**src/rtl/seq_sched_pkg.sv**
```systemverilog
// Shared types and constants for the frame scheduler and its pattern matcher.
package seq_sched_pkg;

   typedef enum logic [2:0] {
      IDLE   = 3'd0,
      SHIFT  = 3'd1,
      REPORT = 3'd2
   } state_e;

   localparam logic [3:0] DEFAULT_PATTERN = 4'b1011;

   // Width of a counter that has to reach word_w itself.
   function automatic int bit_cnt_w(input int word_w);
      return $clog2(word_w + 1);
   endfunction

endpackage

```
**src/rtl/seq_pattern_match.sv**
```systemverilog
// Moore-style serial pattern matcher: PAT_W-bit history, qualification counter and registered match.
// SEQ_SCHED_OVERLAP_EN keeps the history after a hit; otherwise a hit restarts the qualification.
module seq_pattern_match #(
   parameter int PAT_W = 4
) (
   input  logic             clk,
   input  logic             rst,
   input  logic             clear,
   input  logic             shift_en,
   input  logic             bit_in,
   input  logic [PAT_W-1:0] pattern,
   output logic             hit,
   output logic             match
);

   localparam int QW = $clog2(PAT_W + 1);

`ifdef SEQ_SCHED_OVERLAP_EN
   localparam bit OVERLAP = 1'b1;
`else
   localparam bit OVERLAP = 1'b0;
`endif

   logic [PAT_W-1:0] hist_q, hist_d, hist_next;
   logic [QW-1:0]    qual_q, qual_d;
   logic             match_q, match_d;

   // The qualification counter tracks how many bits the history holds, saturating at PAT_W.
   always_comb begin
      hist_next = {hist_q[PAT_W-2:0], bit_in};
      hit       = shift_en && !clear && (hist_next == pattern) && (qual_q >= QW'(PAT_W - 1));
      hist_d    = hist_q;
      qual_d    = qual_q;
      match_d   = hit;
      if (clear) begin
         hist_d = '0;
         qual_d = '0;
      end else if (shift_en) begin
         if (hit && !OVERLAP) begin
            hist_d = '0;
            qual_d = '0;
         end else begin
            hist_d = hist_next;
            if (qual_q != QW'(PAT_W)) qual_d = qual_q + 1'b1;
         end
      end
   end

   always_ff @(posedge clk or posedge rst) begin
      if (rst) begin
         hist_q  <= '0;
         qual_q  <= '0;
         match_q <= 1'b0;
      end else begin
         hist_q  <= hist_d;
         qual_q  <= qual_d;
         match_q <= match_d;
      end
   end

   assign match = match_q;

endmodule

```
**src/rtl/seq_frame_scheduler.sv**
```systemverilog
// Accepts words over valid/ready, serializes them MSB-first, counts pattern hits per frame.
// Overlapping-match counting is selected with SEQ_SCHED_OVERLAP_EN (see seq_pattern_match).
module seq_frame_scheduler
   import seq_sched_pkg::*;
#(
   parameter int WORD_W = 8,
   parameter int PAT_W  = 4,
   parameter int CNT_W  = 4
) (
   input  logic              clk,
   input  logic              reset,
   input  logic              cfg_we,
   input  logic [PAT_W-1:0]  cfg_pattern,
   input  logic              in_valid,
   output logic              in_ready,
   input  logic [WORD_W-1:0] in_data,
   output logic              bit_out,
   output logic              match,
   output logic [CNT_W-1:0]  hit_count,
   output logic              done,
   output logic              busy,
   output logic [2:0]        state
);

   localparam int BCW = bit_cnt_w(WORD_W);

   state_e            state_q, state_d;
   logic [WORD_W-1:0] sreg_q, sreg_d;
   logic [BCW-1:0]    bcnt_q, bcnt_d;
   logic [PAT_W-1:0]  pat_q, pat_d;
   logic [CNT_W-1:0]  hcnt_q, hcnt_d;
   logic              done_q, done_d;
   logic              busy_q, busy_d;
   logic              xfer, shift_en, hit;

   // Handshake: a word moves on any rising edge where in_valid and in_ready are both high;
   // in_ready is high exactly while the FSM sits in IDLE.
   assign in_ready = (state_q == IDLE);
   assign xfer     = in_ready && in_valid;
   assign shift_en = (state_q == SHIFT);
   assign bit_out  = shift_en && sreg_q[WORD_W-1];

   always_comb begin
      state_d = state_q;
      sreg_d  = sreg_q;
      bcnt_d  = bcnt_q;
      pat_d   = pat_q;
      hcnt_d  = hcnt_q;
      done_d  = 1'b0;
      busy_d  = busy_q;
      case (state_q)
         IDLE: begin
            if (cfg_we) pat_d = cfg_pattern;
            if (in_valid) begin
               sreg_d  = in_data;
               bcnt_d  = '0;
               hcnt_d  = '0;
               busy_d  = 1'b1;
               state_d = SHIFT;
            end
         end
         SHIFT: begin
            sreg_d = sreg_q << 1;
            bcnt_d = bcnt_q + 1'b1;
            if (hit && !(&hcnt_q)) hcnt_d = hcnt_q + 1'b1;
            if (bcnt_q == BCW'(WORD_W - 1)) begin
               done_d  = 1'b1;
               state_d = REPORT;
            end
         end
         REPORT: begin
            busy_d  = 1'b0;
            state_d = IDLE;
         end
         default: begin
            busy_d  = 1'b0;
            state_d = IDLE;
         end
      endcase
   end

   always_ff @(posedge clk or posedge reset) begin
      if (reset) begin
         state_q <= IDLE;
         sreg_q  <= '0;
         bcnt_q  <= '0;
         pat_q   <= PAT_W'(DEFAULT_PATTERN);
         hcnt_q  <= '0;
         done_q  <= 1'b0;
         busy_q  <= 1'b0;
      end else begin
         state_q <= state_d;
         sreg_q  <= sreg_d;
         bcnt_q  <= bcnt_d;
         pat_q   <= pat_d;
         hcnt_q  <= hcnt_d;
         done_q  <= done_d;
         busy_q  <= busy_d;
      end
   end

   // The pattern loaded on a transfer edge is already in pat_q for the first shifted bit.
   seq_pattern_match #(
      .PAT_W (PAT_W)
   ) u_match (
      .clk      (clk),
      .rst      (reset),
      .clear    (xfer),
      .shift_en (shift_en),
      .bit_in   (sreg_q[WORD_W-1]),
      .pattern  (pat_q),
      .hit      (hit),
      .match    (match)
   );

   assign hit_count = hcnt_q;
   assign done      = done_q;
   assign busy      = busy_q;
   assign state     = state_q;

endmodule

```
**config.mk**
```make
export PLATFORM = ihp-sg13g2
export DESIGN_NAME = seq_frame_scheduler
export DESIGN_NICKNAME = d
export VERILOG_FILES = /design/src/rtl/seq_sched_pkg.sv /design/src/rtl/seq_pattern_match.sv /design/src/rtl/seq_frame_scheduler.sv
export SDC_FILE = /design/constraint.sdc
export NUM_CORES = 1
export LEC_CHECK = 0
export BUFFER_PORTS_ARGS = -buffer_cell sg13g2_buf_2
export CAP_MARGIN = 0
export CORE_MARGIN = 20
export CORE_UTILIZATION = 55
export CTS_CLUSTER_DIAMETER = 200
export DETAILED_ROUTE_END_ITERATION = 8
export GPL_TIMING_DRIVEN = 1
export PLACE_DENSITY_LB_ADDON = 0.05
export SLEW_MARGIN = 10
export SYNTH_ARGS = -nofsm -noshare
export SYNTH_HDL_FRONTEND = slang
export SYNTH_SLANG_ARGS = --single-unit
```
**constraint.sdc**
```tcl
create_clock -name clk -period 1.2 [get_ports clk]
set_input_delay 0.12 -clock clk [delete_from_list [all_inputs] [get_ports clk]]
set_output_delay 0.12 -clock clk [all_outputs]
set_load 0.01 [all_outputs]
```
**ihp-sg13g2_excerpts/config.mk**
```make
# Excerpt of ihp-sg13g2/config.mk
# The design's config.mk overrides what is set with ?=.
export DONT_USE_CELLS += \
sg13g2_lgcp_1 \
sg13g2_sighold \
sg13g2_slgcp_1 \
sg13g2_dfrbp_2
export IO_PLACER_V ?= Metal2
export IO_PLACER_H ?= Metal3
export CORE_MARGIN ?= 17.5
export PLACE_DENSITY ?= 0.65
export MIN_ROUTING_LAYER    ?= Metal2
export MAX_ROUTING_LAYER    ?= Metal5
```
**ihp-sg13g2_excerpts/tech.lef**
```lef
# Excerpt of ihp-sg13g2/lef/sg13g2_tech.lef
LAYER Metal2
  TYPE ROUTING ;
  DIRECTION VERTICAL ;
  PITCH 0.48 ;
  WIDTH 0.20 ;
END Metal2
LAYER Metal3
  TYPE ROUTING ;
  DIRECTION HORIZONTAL ;
  PITCH 0.42 ;
  WIDTH 0.20 ;
END Metal3
LAYER Metal4
  TYPE ROUTING ;
  DIRECTION VERTICAL ;
  PITCH 0.48 ;
  WIDTH 0.20 ;
END Metal4
LAYER Metal5
  TYPE ROUTING ;
  DIRECTION HORIZONTAL ;
  PITCH 0.42 ;
  WIDTH 0.20 ;
END Metal5
# Excerpt of ihp-sg13g2/lef/sg13g2_stdcell.lef
SITE CoreSite
  CLASS CORE ;
  SIZE 0.48 BY 3.78 ;
END CoreSite
```
**ihp-sg13g2_excerpts/setRC.tcl**
```tcl
# Excerpt of ihp-sg13g2/setRC.tcl
# Resistance in kohm and capacitance in pF, per um of wire. Final timing uses extracted values instead.
set_layer_rc -layer Metal2 -resistance 2.53519E-03 -capacitance 1.69121E-04
set_layer_rc -layer Metal3 -resistance 1.54329E-03 -capacitance 1.82832E-04
set_layer_rc -layer Metal4 -resistance 6.31424E-04 -capacitance 1.66454E-04
set_layer_rc -layer Metal5 -resistance 6.84051E-04 -capacitance 8.57431E-05
set_wire_rc -signal -resistance 2.07259E-03 -capacitance 1.73072E-04
set_wire_rc -clock -resistance 2.48603E-03 -capacitance 1.44812E-04
```
**ihp-sg13g2_excerpts/cells.lib**
```liberty
/* Excerpt of the cell library that the flow read, with its values unchanged. Cells: for some kinds
   of gate, the type with the most instances after synthesis of run 1. It also covers part of the
   worst setup path after layout of run 1. Delay tables are given for some arcs of that path, cut to
   the rows and columns near its slews and loads. Of an arc's conditions, only those that set its
   delay on the path are kept. Other cells, attributes and tables are omitted. */
/* ihp-sg13g2/lib/sg13g2_stdcell_typ_1p20V_25C.lib */
library (sg13g2_stdcell_typ_1p20V_25C) {
  delay_model : table_lookup;
  capacitive_load_unit (1,pf);
  leakage_power_unit : "1pW";
  time_unit : "1ns";
  voltage_unit : "1V";
  input_threshold_pct_fall : 50;
  input_threshold_pct_rise : 50;
  nom_temperature : 25;
  nom_voltage : 1.2;
  output_threshold_pct_fall : 50;
  output_threshold_pct_rise : 50;
  slew_lower_threshold_pct_fall : 20;
  slew_lower_threshold_pct_rise : 20;
  slew_upper_threshold_pct_fall : 80;
  slew_upper_threshold_pct_rise : 80;
  operating_conditions (sg13g2_stdcell_typ_1p20V_25C) {
    process : 1;
    temperature : 25;
    voltage : 1.2;
  }
  lu_table_template (TIMING_DELAY_7x7ds1) {
    variable_1 : input_net_transition;
    variable_2 : total_output_net_capacitance;
  }
  cell (sg13g2_buf_1) {
    area : 7.2576;
    pin (X) {
      direction : "output";
      function : "A";
      max_capacitance : 0.3;
      timing () {
        related_pin : "A";
        timing_sense : positive_unate;
        timing_type : combinational;
        cell_rise (TIMING_DELAY_7x7ds1) {
          index_1 ("0.0186, 0.0966, 0.174");
          index_2 ("0.0234, 0.039, 0.0648, 0.108");
          values ( \
            "0.115315, 0.158891, 0.230819, 0.350969", \
            "0.149228, 0.192875, 0.26469, 0.385024", \
            "0.170779, 0.214343, 0.286279, 0.406452" \
          );
        }
      }
    }
    pin (A) {
      direction : "input";
      capacitance : 0.00226339;
      rise_capacitance : 0.00229273;
      fall_capacitance : 0.00223405;
    }
  }
  cell (sg13g2_dfrbpq_1) {
    area : 48.9888;
    cell_leakage_power : 510.516;
    pin (Q) {
      direction : "output";
      function : "IQ";
      max_capacitance : 0.3;
      timing () {
        related_pin : "CLK";
        timing_sense : non_unate;
        timing_type : rising_edge;
        cell_rise (TIMING_DELAY_7x7ds1) {
          index_1 ("0.0186, 0.0966");
          index_2 ("0.0234, 0.039");
          values ( \
            "0.221556, 0.264872", \
            "0.259702, 0.303134" \
          );
        }
      }
    }
    pin (CLK) {
      direction : "input";
      capacitance : 0.00276968;
      rise_capacitance : 0.00296935;
      fall_capacitance : 0.00253673;
    }
    pin (D) {
      direction : "input";
      capacitance : 0.00141962;
      rise_capacitance : 0.00140953;
      fall_capacitance : 0.00142972;
    }
    pin (RESET_B) {
      direction : "input";
      capacitance : 0.00508666;
      rise_capacitance : 0.00509659;
      fall_capacitance : 0.00507838;
    }
    ff (IQ,IQN) {
      clear : "RESET_B'";
      clocked_on : "CLK";
      next_state : "D";
    }
  }
  cell (sg13g2_mux2_1) {
    area : 18.144;
    cell_leakage_power : 246.339;
    pin (X) {
      direction : "output";
      function : "(!S*A0)+(S*A1)";
      max_capacitance : 0.3;
    }
    pin (A0) {
      direction : "input";
      capacitance : 0.00278055;
      rise_capacitance : 0.00282301;
      fall_capacitance : 0.00273808;
    }
    pin (A1) {
      direction : "input";
      capacitance : 0.00288461;
      rise_capacitance : 0.0029269;
      fall_capacitance : 0.00284232;
    }
    pin (S) {
      direction : "input";
      capacitance : 0.00505031;
      rise_capacitance : 0.00509659;
      fall_capacitance : 0.00500403;
    }
  }
  cell (sg13g2_nand2b_1) {
    area : 9.072;
    pin (Y) {
      direction : "output";
      function : "!(!A_N*B)";
      max_capacitance : 0.3;
      timing () {
        related_pin : "A_N";
        timing_sense : positive_unate;
        timing_type : combinational;
        cell_rise (TIMING_DELAY_7x7ds1) {
          index_1 ("0.0966, 0.174");
          index_2 ("0.001, 0.0234");
          values ( \
            "0.0854411, 0.151485", \
            "0.106475, 0.173123" \
          );
        }
      }
    }
    pin (A_N) {
      direction : "input";
      capacitance : 0.00224218;
      rise_capacitance : 0.0022721;
      fall_capacitance : 0.00221226;
    }
    pin (B) {
      direction : "input";
      capacitance : 0.00302537;
      rise_capacitance : 0.00314371;
      fall_capacitance : 0.00290704;
    }
  }
  cell (sg13g2_nand3_1) {
    area : 9.072;
    pin (Y) {
      direction : "output";
      function : "!(A*B*C)";
      max_capacitance : 0.3;
      timing () {
        related_pin : "C";
        timing_sense : negative_unate;
        timing_type : combinational;
        cell_fall (TIMING_DELAY_7x7ds1) {
          index_1 ("0.0186, 0.0966, 0.174");
          index_2 ("0.001, 0.0234");
          values ( \
            "0.0571511, 0.192513", \
            "0.0828929, 0.223763", \
            "0.099889, 0.250183" \
          );
        }
      }
    }
    pin (A) {
      direction : "input";
      capacitance : 0.00287977;
      rise_capacitance : 0.00291574;
      fall_capacitance : 0.0028438;
    }
    pin (B) {
      direction : "input";
      capacitance : 0.00300949;
      rise_capacitance : 0.00311491;
      fall_capacitance : 0.00290407;
    }
    pin (C) {
      direction : "input";
      capacitance : 0.00297917;
      rise_capacitance : 0.00310025;
      fall_capacitance : 0.00285809;
    }
  }
  cell (sg13g2_o21ai_1) {
    area : 9.072;
    cell_leakage_power : 126.64;
    pin (Y) {
      direction : "output";
      function : "!((A1+A2)*B1)";
      max_capacitance : 0.3;
      timing () {
        related_pin : "B1";
        timing_sense : negative_unate;
        timing_type : combinational;
        when : "(!A1 * A2)";
        cell_rise (TIMING_DELAY_7x7ds1) {
          index_1 ("0.0186, 0.0966, 0.174");
          index_2 ("0.001, 0.0234");
          values ( \
            "0.0262113, 0.103863", \
            "0.049992, 0.147256", \
            "0.0625123, 0.18345" \
          );
        }
      }
    }
    pin (A1) {
      direction : "input";
      capacitance : 0.00337155;
      rise_capacitance : 0.00346418;
      fall_capacitance : 0.00327892;
    }
    pin (A2) {
      direction : "input";
      capacitance : 0.0033406;
      rise_capacitance : 0.00352754;
      fall_capacitance : 0.00315366;
    }
    pin (B1) {
      direction : "input";
      capacitance : 0.00320963;
      rise_capacitance : 0.00329962;
      fall_capacitance : 0.00311964;
    }
  }
}
```
Word-level counts from Yosys, hierarchy flattened
Cells that the tools add are included.
Widths: inputs -> output; s select.

word-level totals
  bits in registers = 32
  latch bits = 0
  memory bits (writable) = 0
  memory bits (read-only) = 0
  input port bits = 16
  output and inout port bits = 12
  word-level logic and storage cells = 61
  memories = 0

cells by class
  $add $sub $neg = 3
  multipliers = 0
  divide/modulo/power cells = 0
  order comparisons = 1
  eq/ne operators = 7
  shifts and indexed selects = 0
  mux-type cells = 20
  bitwise operators = 1
  reduce and logical (&&, ||, !) cells = 19

operators with widths
  cell                 count
  $mux 3               9
  $pmux 4 s2           2
  $pmux 8 s2           1
  $reduce_and 2->1     5
  $add 4x1->4 const B  2
  $mux 4               2
  $mux 8               1
  $logic_and 1x1->1    6
  $pmux 3 s2           1
  $eq 4x3->1 const B   1
  $eq 4x4->1           1
  $ne 2x1->1 const B   2
  $reduce_and 4->1     1
  $reduce_bool 2->1    2
  $add 3x1->3 const B  1
  $eq 3x1->1 const B   1
  $ge 3x2->1 const B   1
  $logic_not 3->1      1
  $mux 1               3
  $ne 3x3->1 const B   1
  $reduce_and 3->1     1
  $reduce_bool 3->1    1
  $logic_not 1->1      2
  $ne 2x2->1 const B   1
  2 further kinds      2

Longest topological paths before layout
Gate-level depths: netlist of run 1.

  depth in word-level cells = 9
  depth in mapped cells = 6
  gate-level depth less buffers = 4

By module
A second synthesis of run 1 with hierarchy kept.

second synthesis, totals
  cell total of the unflattened synthesis = 158
  area total of the unflattened synthesis = 2766.5 um^2

modules (own cells, without submodules)
  module               instances  cells each  area an instance (um^2)  sequential area each (um^2)
  seq_frame_scheduler  1          119         2080.7                   1175.7
  seq_pattern_match    1          39          685.8                    342.9

Worst setup path before layout of run 1
No wires, ideal clock.

  kind = register -> register
  start = reg state_q[1], in the netlist state[1]
  end = reg sreg_q[7]
  setup time = 0.122 ns
  arrival = 0.938 ns
  slack = 0.140 ns
  cell stages (with the launch flop) = 6
  period minus slack after synthesis = 1.060 ns
  cells stage by stage = dfrbpq_1 -> nor2_1 -> and2_1 -> buf_2 -> mux2_1 -> mux2_1

between the ends
  word-level cells in the longest chain between the ends = 3
  elaborated cells between the ends (all ways) = 6
  classes of those cells = eq/ne: 2; mux: 1; reduce/logical: 3

RTL lines
  what                                                              RTL line                   source
  start, declared                                                   seq_frame_scheduler.sv:27  state_e state_q, state_d;
  start signal, assigned                                            seq_frame_scheduler.sv:92  state_q <= state_d;
  $logic_not 3->1 (*)                                               -
  via in_ready                                                      seq_frame_scheduler.sv:15  output logic in_ready,
  $ne 2x2->1 (no source line) or $reduce_bool 2->1 (tied branches)  -
  $reduce_and 2->1 (no source line)                                 -
  end signal, assigned                                              seq_frame_scheduler.sv:93  sreg_q <= sreg_d;
  end, declared                                                     seq_frame_scheduler.sv:28  logic [WORD_W-1:0] sreg_q, sreg_d;

The timed path passes the listed nets; every way through them passes the cells marked *.
A chain may end at the register's enable or synchronous reset.

Worst setup path in the final report of run 1
  start = reg state_q[1], in the netlist state[1]
  end = reg sreg_q[0]

between the ends
  word-level cells in the longest chain between the ends = 3
  elaborated cells between the ends (all ways) = 6
  classes of those cells = eq/ne: 2; mux: 1; reduce/logical: 3

RTL lines
  what                                                              RTL line                   source
  $eq 3x1->1 or $logic_not 3->1 (tied branches)                     seq_frame_scheduler.sv:51  case (state_q)
  $reduce_bool 2->1 (no source line) or $ne 2x2->1 (tied branches)  -
  $reduce_and 2->1 (no source line)                                 -

Parallel ways exist; a longest one is shown, timed or not.

The excerpt's cells in the synthesized netlist of run 1
cells by type
  cell              count  total area (um^2)
  dfrbpq_1          31     1518.7
  mux2_1            15     272.2
  o21ai_1           15     136.1
  nand3_1           10     90.7
  buf_1             4      29.0
  nand2b_1          2      18.1
  other types (19)  64     589.7
  total             141    2654.5

Slew, load and delay along the final worst setup path of run 1
With extracted wires. A load is pins plus wire; the timer also models wire resistance, so a delay can differ from the table's value at that load.

launch
  kind = register -> register
  clock arrival at the launching flip-flop = 0.2224 ns

arcs
  cell      arc     edge in and out  wire delay to the input (ns)  input slew (ns)  output load (pF)  cell delay (ns)  arrival at the output (ns)
  dfrbpq_1  CLK->Q  rise->rise       0.0000                        0.0476           0.0313            0.2574           0.4798
  nand2b_1  A_N->Y  rise->rise       0.0003                        0.1322           0.0086            0.1175           0.5976
  buf_1     A->X    rise->rise       0.0001                        0.0583           0.0411            0.1817           0.7793
  buf_1     A->X    rise->rise       0.0008                        0.1726           0.0363            0.2062           0.9863
  nand3_1   C->Y    rise->fall       0.0002                        0.1538           0.0058            0.1274           1.1139
  o21ai_1   B1->Y   fall->rise       0.0000                        0.0792           0.0033            0.0544           1.1683

at the end point
  arrival = 1.1683 ns
  required time = 1.2980 ns
  slack = 0.1297 ns

==> metrics.md, run 1 <==
| Metric | Value |
|---|---|
| Status | `finished clean` |
| Fin. Hold Viols | `0` |
| Internal reg-to-reg setup slack | `130 ps` |
| # setup viols final | `0` |
| Synth Area per Inst | `18.8 um2` |
| DR WL Metal4 | `84 um` |
| Skew-Pair Late Insertion Delay | `220 ps` |
| Crit end category | `register` |
| Worst r2r src | `state[1]` |
| DRC Markers | `0` |
| Hold path endpoint | `pat_q[1]` |
| Clock-pin slew on the worst setup and hold paths | `50 ps` |
| CP delay by family, top | `buffers and inverters` |
| I/O Pins | `28` |
| Well Taps | `0` |
| P_sw | `0.000871 W` |
| Final Max Slew Viols | `0` |
| N_diodes | `0` |
| Slowest-stage cell, CP | `dfrbpq_1` |
| Most common cell after layout, fill and taps aside | `buf_2` |
| Hold depth | `2` |
| Worst min-delay path startpoint | `cfg_pattern[1]` |
| Critical path arrival | `1170 ps` |
| Vias in the first global route | `1160` |
| Total track usage | `5.53%` |
| Most frequent cells in the layout | `buf_2 (35), dfrbpq_1 (31), buf_1 (16)` |
| P&R area growth vs syn | `15.6%` |
| Switching Share | `25.5%` |
| Post-route ant nets | `0` |
| Sink Count | `31` |
| Buf/Inv on CP | `2` |
| Cell breakdown of the critical path | `nand2b_1, buf_1, buf_1, nand3_1, o21ai_1` |
| Share of cells above drive strength 1 | `20.2%` |
| Chip height | `109 um` |
| Register area share after synthesis | `57.2%` |
| Netlist cell types | `25` |
| Worst min path class | `input pin to register` |
| CP startpoint kind | `register` |
| Fill cells | `202` |
| Initial Util | `59.8%` |
| Fin nets | `205` |
| CTS tree | `done` |
| Worst setup path class | `register to register` |
| Global-route wire length before repair | `7.16 mm` |
| Final core occ | `69.1%` |
| Die ar. | `0.0120 mm2` |
| Worst Hold Slack | `25.1 ps` |
| Clk buf depth | `2` |
| Setup TNS | `0 ps` |
| Cell Pwr Density | `1110 mW/mm2` |
| Comb pwr share | `28.1%` |
| WP depth | `5` |
| Detailed-route via count | `1128` |
| Max transition margin | `90.9%` |
| Rows | `17` |
| Syn_nets | `157` |
| Worst reg-to-reg path cell count | `5` |
| Largest net degree at the start of global routing | `9` |
| Core Box Area | `0.00444 mm2` |
| Syn Std Cell Area | `0.00265 mm2` |
| Initial antenna violation count | `0` |
| Clk root buf | `buf_2` |
| H-tree depth | `3` |
| Sequential Power Share | `61.2%` |
| TritonRoute pass-1 iters | `4` |
| Flops & latches, synth | `31` |
| Initial DRC count | `31` |
| Max-fanout violation count | `0` |
| CP dominant cell by count | `buf_1` |
| Max Fclk | `934 MHz` |
| Internal power | `0.00254 W` |
| Max cap viols | `0` |
| Crit-path max FO | `8` |
| CTS buffer count | `9` |
| Lkg Pwr | `104 nW` |
| Post-Syn Instances | `141` |
| Final Wtd Congestion | `0.484` |
| Clock power frac | `10.7%` |
| Tmin final | `1070 ps` |
| PortBufs | `26` |
| Worst r2r dst | `sreg_q[0]` |
| Final HPWL DP | `3.42 mm` |
| Worst Tran Pin Value | `227 ps` |
| Post-route total power | `0.00341 W` |
| Metal2 Wirelength | `2.51 mm` |
| Final period util | `89.2%` |
| Worst vdd ir | `8.92 mV` |
| Req. time, crit path | `1300 ps` |
| Synth Warn # | `1` |
| # Post-CTS Setup Buffers | `0` |
| RSZ-0062 raised after global routing | `no` |
| Width of the die | `109 um` |
| CP max stage delay | `260 ps` |
| Via density per instance | `6.00` |
| Final wirelength | `4.42 mm` |
| DR WL/cell | `23.5 um` |
| Overflow after GRT | `0` |
| Clock Skews | `4.50 ps` |
| Metal3 wire length | `1.82 mm` |
## worst max path at each step
stage,slack (ps),to,start
2_1_floorplan,140,sreg_q[7],state[1]
3_3_place_gp,180,hit_count[2],sreg_q[7]
3_5_place_dp,150,sreg_q[3],state[1]
4_1_cts,20,bit_out,state[0]
5_1_grt,40,sreg_q[6],state[1]
6_report,130,sreg_q[0],state[1]
## power by group through the flow
stage | combinational (W) | sequential [W] | clock (W)
global route | 0.00107 | 0.00212 | 0.000413
finish | 0.000957 | 0.00209 | 0.000365
detailed placement | 0.000947 | 0.00211 | 0
floorplan | 0.000698 | 0.00207 | 0
global placement | 0.000918 | 0.00209 | 0
CTS | 0.000951 | 0.00209 | 0.000378
## kinds of logic (layout without fill, tap and decap cells)
logic type	Yosys count	after routing	synth area share, %
XOR/XNOR	5	5	2.73
other	1	1	0.273
buffers and inverters	15	62	3.96
AND/OR/NAND/NOR	48	48	15.8
AO/OA/AOI/OAI	25	25	9.02
flip-flops	31	31	57.2
multiplexers	16	16	11.0
## metal layers
metal   part of all wire (%)  GRT usage (%)
Metal5                     0              0
Metal4                   1.9              0
Metal3                    41           8.07
Metal2                    57           15.0
## stage by stage
step                      std cells  setup slack [ps]  instance area (um2)
after global placement          176               175                 2940
after global routing            188              40.9                 3070
after floorplan                 141               140                 2650
after detailed placement        176               153                 2940
final                           188               130                 3070
after CTS                       186              22.8                 3030
## what timing repair did
action	CTS	global route
setup endpoints to repair	0	1
endpoints found under the hold margin	0	2
gates resized for setup	0	1
hold buffers	0	2
## state kept, by name (all words and copies together), names as in the netlist
signal / count
pat_q: 4
u_match.qual_q: 3
u_match.match: 1
hit_count: 4
u_match.hist_q: 3
bcnt_q: 4
state: 2
sreg_q: 8
done: 1
busy: 1
## synthesized netlist by cell type (all sizes together)
library cell / instances / share of area [%]
nor3: 4 / 1.4
nor4: 1 / 0.82
nand3: 10 / 3.4
xor2: 2 / 1.1
and3: 1 / 0.48
tielo: 1 / 0.27
inv: 8 / 1.6
nor2b: 2 / 0.68
nand3b: 1 / 0.48
a21oi: 7 / 2.4
a21o: 2 / 0.96
mux2: 16 / 11
nand2b: 2 / 0.68
buf: 7 / 2.3
xnor2: 3 / 1.6
nand2: 13 / 3.6
dfrbpq: 31 / 57
nor2: 8 / 2.2
o21ai: 15 / 5.1
a221oi: 1 / 0.55
and2: 5 / 1.7
nand4: 1 / 0.41
## cell type report
cell class	count	area [um2]	area share (%)
Clock buffer	9	81.6	2.66
Clock inverter	1	5.44	0.177
Timing Repair Buffer	44	385	12.5
Multi-Input combinational cell	94	1030	33.5
Inverter	8	43.5	1.42
Tie cell	1	7.26	0.237
Sequential cell	31	1520	49.5
(Power assumes the default switching activity.)
==> run 2, diff against run 1 <==
--- a/config.mk
+++ b/config.mk
@@ -10,5 +10,4 @@
 export CORE_MARGIN = 20
 export CORE_UTILIZATION = 55
-export CTS_CLUSTER_DIAMETER = 200
 export DETAILED_ROUTE_END_ITERATION = 8
 export GPL_TIMING_DRIVEN = 1
==> constraint.sdc (replaced) <==
create_clock -name clk -period 1.2 [get_ports clk]
set_input_delay 0.24 -clock clk [delete_from_list [all_inputs] [get_ports clk]]
set_output_delay 0.24 -clock clk [all_outputs]
set_load 0.01 [all_outputs]
==> metrics.md, run 2 (same netlist as run 1, synthesis figures left out) <==
| Metric | Value |
|---|---|
| Status | `finished clean` |
| Max-fanout violation count | `0` |
| Final Max Slew Viols | `0` |
| Rows | `17` |
| Crit-path max FO | `4` |
| Worst min-delay path startpoint | `cfg_pattern[1]` |
| Chip height | `109 um` |
| Worst r2r src | `u_match.hist_q[1]` |
| Hold path endpoint | `pat_q[1]` |
| Initial Util | `59.8%` |
| Internal reg-to-reg setup slack | `110 ps` |
| Worst min path class | `input pin to register` |
| Initial DRC count | `73` |
| Initial antenna violation count | `0` |
| Total track usage | `5.75%` |
| Clk buf depth | `2` |
| Final wirelength | `4.56 mm` |
| Well Taps | `0` |
| Final HPWL DP | `3.54 mm` |
| Lkg Pwr | `103 nW` |
| # setup viols final | `0` |
| Critical path arrival | `1220 ps` |
| Most frequent cells in the layout | `buf_2 (35), dfrbpq_1 (31), buf_1 (17)` |
| H-tree depth | `3` |
| Setup TNS | `0 ps` |
| Core Box Area | `0.00444 mm2` |
| Sink Count | `31` |
| Skew-Pair Late Insertion Delay | `240 ps` |
| Share of cells above drive strength 1 | `20.3%` |
| Max Fclk | `917 MHz` |
| CTS tree | `done` |
| Width of the die | `109 um` |
| Fin. Hold Viols | `0` |
| I/O Pins | `28` |
| Overflow after GRT | `0` |
| Vias in the first global route | `1193` |
| Max FFs per register | `8` |
| Final period util | `90.9%` |
| DR WL/cell | `24.4 um` |
| Placed Area | `0.00294 mm2` |
| Most common cell after layout, fill and taps aside | `buf_2` |
| Post-route ant nets | `0` |
| Worst reg-to-reg path cell count | `4` |
| Worst setup path class | `register to register` |
| Max cap viols | `0` |
| Worst Tran Pin Value | `235 ps` |
| Clk root buf | `buf_2` |
| Die ar. | `0.0120 mm2` |
| Via density per instance | `6.11` |
| Final core occ | `68.5%` |
| Crit end category | `register` |
| Largest net degree at the start of global routing | `9` |
| Post-route total power | `0.00344 W` |
| CP startpoint kind | `register` |
| Tmin final | `1090 ps` |
| RSZ-0062 raised after global routing | `no` |
| Register name with the most flops | `sreg_q` |
| Hold_buf cts | `0` |
| TritonRoute pass-1 iters | `4` |
| Final instance area | `0.00304 mm2` |
| Max transition margin | `90.6%` |
| Final worst setup slack | `110 ps` |
| N_diodes | `0` |
| Global-route wire length before repair | `7.42 mm` |
| Hold depth | `2` |
| Final Wtd Congestion | `0.485` |
| DRC Markers | `0` |
| Worst r2r dst | `hit_count[2]` |
| Fin nets | `204` |
| Clock Skews | `11.6 ps` |
| Req. time, crit path | `1330 ps` |
| Clock-pin slew on the worst setup and hold paths | `60 ps` |
| Pre-CTS setup slack | `149 ps` |
| Cell Pwr Density | `1130 mW/mm2` |
| PortBufs | `26` |
| Worst vdd ir | `9.35 mV` |
| Detailed-route via count | `1143` |
| CTS buffer count | `9` |
| P&R area growth vs syn | `14.6%` |
-- run 2: worst max-delay path by stage --
stage / start / to / slack (ps) / cells past startpoint
global placement: sreg_q[7] / hit_count[2] / 180 / 4
floorplan: state[1] / sreg_q[7] / 140 / 5
detailed placement: u_match.hist_q[1] / hit_count[2] / 150 / 4
finish: u_match.hist_q[1] / hit_count[2] / 110 / 4
global route: state[0] / bit_out / 10 / 4
CTS: state[0] / bit_out / 10 / 4
-- run 2: what timing repair did --
item	in CTS	in global routing
setup buffers	0	1
setup endpoints to repair	0	1
resized for setup	0	1
hold endpoints to repair	0	0
-- run 2: per-stage QoR --
step | instances | hold WS, ps
after floorplan | 141 | 265
after global placement | 176 | 278
after detailed placement | 176 | 292
after CTS | 186 | 127
after global routing | 187 | 105
final | 187 | 131
-- run 2: worst max-delay path: stages, from the launching register on --
cell	delay (ps)
dfrbpq_1	200
xor2_1	110
nor4_2	250
nand4_1	230
mux2_1	180
-- run 2: power by group --
| group | internal [W] | total, W | switching (W) |
|---|---|---|---|
| sequential | 0.00190 | 0.00209 | 0.000183 |
| combinational | 0.000489 | 0.000973 | 0.000484 |
| clock | 0.000149 | 0.000383 | 0.000234 |
| total | 0.00254 | 0.00344 | 0.000900 |
-- run 2: cell type report --
class / count / area (um2)
Multi-Input combinational cell: 94 / 1030
Fill cell: 217 / 1400
Inverter: 8 / 43.5
Sequential cell: 31 / 1520
Clock inverter: 1 / 5.44
Timing Repair Buffer: 43 / 359
Tie cell: 1 / 7.26
Clock buffer: 9 / 81.6
-- run 2: routing by layer --
metal	global-route usage (%)	wire length [um]	share of wire, %	vias to the layer above
Metal5	0	4	0.088	-
Metal1	-	-	-	599
Metal2	15.8	2610	57	520
Metal3	8.22	1870	41	22
Metal4	0	73	1.6	2
==> run 3, diff against run 2 <==
- ABC_AREA: default -> 1
==> metrics.md, run 3 <==
| Metric | Value |
|---|---|
| Fin. Hold Viols | `0` |
| # setup viols final | `0` |
| Syn Std Cell Area | `0.00279 mm2` |
| Overflow after GRT | `0` |
| Initial DRC count | `49` |
| CP max stage delay | `220 ps` |
| DR WL/cell | `21.4 um` |
| P_sw | `0.00114 W` |
| Synth top area share | `54.4%` |
| Final period util | `86.9%` |
| Via density per instance | `5.71` |
| Slowest-stage cell, CP | `dfrbpq_1` |
| Top cells by count, synth | `dfrbpq_1 (31), nand2_1 (27), inv_1 (24)` |
| CP startpoint kind | `register` |
| Max Fclk | `960 MHz` |
| CP dominant cell by count | `nand2_1` |
| Most common cell after layout, fill and taps aside | `dfrbpq_1` |
| Most frequent cells in the layout | `dfrbpq_1 (31), buf_2 (28), nand2_1 (27)` |
| Comb pwr share | `31.4%` |
| Status | `finished clean` |
| PortBufs | `26` |
| Switching Share | `28.7%` |
| Yosys top cell by area | `dfrbpq_1` |
| Initial Util | `57.8%` |
| Global-route wire length before repair | `7.62 mm` |
| Clock-pin slew on the worst setup and hold paths | `40 ps` |
| I/O Pins | `28` |
| CTS tree | `done` |
| Clk root buf | `buf_4` |
| Main area contributors after synthesis | `dfrbpq_1 (54%), nand2_1 (7.0%), inv_1 (4.7%), nor3_1 (3.9%), a221oi_1 (3.6%)` |
| Die ar. | `0.0124 mm2` |
| Flops & latches, synth | `31` |
| Post-route ant nets | `0` |
| Total track usage | `5.73%` |
| Buf/Inv on CP | `1` |
| Max cap viols | `0` |
| Final HPWL DP | `3.80 mm` |
| RSZ-0062 raised after global routing | `no` |
| N_diodes | `0` |
| Largest net degree at the start of global routing | `9` |
| Clock Skews | `4.10 ps` |
| Final wirelength | `4.65 mm` |
| Crit-path max FO | `5` |
| Setup TNS | `0 ps` |
| Syn_nets | `190` |
| Final Wtd Congestion | `0.504` |
| CTS buffer count | `9` |
| Internal power | `0.00283 W` |
| Post-Syn Instances | `174` |
| Max transition margin | `91.2%` |
| Req. time, crit path | `1300 ps` |
| Initial antenna violation count | `0` |
| CP delay by family, top | `simple AND/OR/NAND/NOR gates` |
| Width of the die | `111 um` |
| Final Max Slew Viols | `0` |
| Top FF cell, synth | `dfrbpq_1` |
| Register area share after synthesis | `54.4%` |
| Skew-Pair Late Insertion Delay | `220 ps` |
| Tmin final | `1040 ps` |
| Crit end category | `register` |
| Cell breakdown of the critical path | `inv_4, nand2_2, nor2_2, nand2_1, nor2_1, nand3_1, nand2_2, nand2_1, nand2_1` |
| Lkg Pwr | `117 nW` |
| Hold_buf cts | `0` |
| Fin nets | `234` |
| Worst Hold Slack | `164 ps` |
| # Post-CTS Setup Buffers | `0` |
| Cell Pwr Density | `1240 mW/mm2` |
| Worst min path class | `input pin to register` |
| Chip height | `111 um` |
| Vias in the first global route | `1245` |
| Sink Count | `31` |
| Worst Tran Pin Value | `221 ps` |
| P&R area growth vs syn | `14.5%` |
| Max-fanout violation count | `0` |
| Final core occ | `66.1%` |
| Multi-input gate area | `0.00103 mm2` |
| Rows | `18` |
| Clock power frac | `12.6%` |
| Max FFs per register | `8` |
| Synth Warn # | `1` |
| Well Taps | `0` |
| Netlist cell types | `25` |
| Fill cells | `253` |
| Core Box Area | `0.00483 mm2` |
| Clk buf depth | `2` |
| Critical path arrival | `1140 ps` |
| Worst vdd ir | `11.5 mV` |
| TritonRoute pass-1 iters | `4` |
| Register name with the most flops | `sreg_q` |
| Count leader, synth | `dfrbpq_1` |
| Synth Area per Inst | `16.0 um2` |
| Sequential Power Share | `56.0%` |
| H-tree depth | `3` |
| Detailed-route via count | `1240` |
| Share of cells above drive strength 1 | `24.0%` |
| Post-CTS Resized | `0` |
| DRC Markers | `0` |
| Worst setup path class | `register to register` |
| Sequential Area | `0.00152 mm2` |
## run 3: cell count changes in the layout (fill, tap and decap cells not counted), moves of 7 or more
cell     change
buf_2        -7
buf_4        +9
inv_1       +16
mux2_1      -14
nand2_1     +14
nand2_2      +7
nor3_1       +8
## run 3: final cells by class
type	count	area share, %
Inverter	28	5.33
Clock inverter	1	0.170
Timing Repair Buffer	39	10.4
Clock buffer	9	4.09
Sequential cell	31	47.5
Multi-Input combinational cell	108	32.2
Tie cell	1	0.227
## run 3: routing by layer
| metal | routed length, um | track usage (%) | vias to the layer above | part of all wire, % |
|---|---|---|---|---|
| Metal2 | 2750 | 16.3 | 538 | 59 |
| Metal3 | 1840 | 7.80 | 22 | 40 |
| Metal4 | 64 | 0 | 0 | 1.4 |
| Metal1 | - | - | 680 | - |
| Metal5 | 0 | 0 | - | 0 |
## run 3: cells by family after synthesis
family	share of synthesized area (%)
XOR/XNOR	3.12
other	0.260
buffers and inverters	8.45
multiplexers	0.650
AND/OR/NAND/NOR	23.7
AO/OA/AOI/OAI	9.49
flip-flops	54.4
## run 3: per-stage QoR
stage / setup slack [ps] / instance area, um2 / total power (W) / std cells
floorplan: 212 / 2790 / 0.00314 / 174
global placement: 188 / 3060 / 0.00345 / 207
detailed placement: 173 / 3060 / 0.00350 / 207
CTS: 154 / 3200 / 0.00400 / 217
global route: 71.8 / 3200 / 0.00423 / 217
finish: 158 / 3200 / 0.00397 / 217
## run 3: final timing paths
| path | startpoint | to | slack [ps] | depth (start not counted) |
|---|---|---|---|---|
| max reg2reg | state[1] | hit_count[2] | 160 | 9 |
| min in group asynchronous | reset | bcnt_q[2] | 340 | 2 |
| min | cfg_pattern[3] | pat_q[3] | 160 | 2 |
| min reg2reg | bcnt_q[3] | done | 280 | 1 |
| max in group asynchronous | reset | hit_count[1] | 540 | 4 |
| max | state[1] | hit_count[2] | 160 | 9 |
## run 3: power by group through the flow
stage          sequential, W  combinational, W  clock [W]
6_report             0.00222           0.00125   0.000500
5_1_grt              0.00226           0.00141   0.000558
3_3_place_gp         0.00222           0.00123          0
3_5_place_dp         0.00224           0.00126          0
4_1_cts              0.00223           0.00126   0.000515
2_1_floorplan        0.00220          0.000935          0
## run 3: worst register-to-register path, stage by stage (launching register included)
cell and delay, ps:
dfrbpq_1 220, inv_4 40, nand2_2 90, nor2_2 60, nand2_1 50, nor2_1 90, nand3_1 200, nand2_2 90
nand2_1 60, nand2_1 30
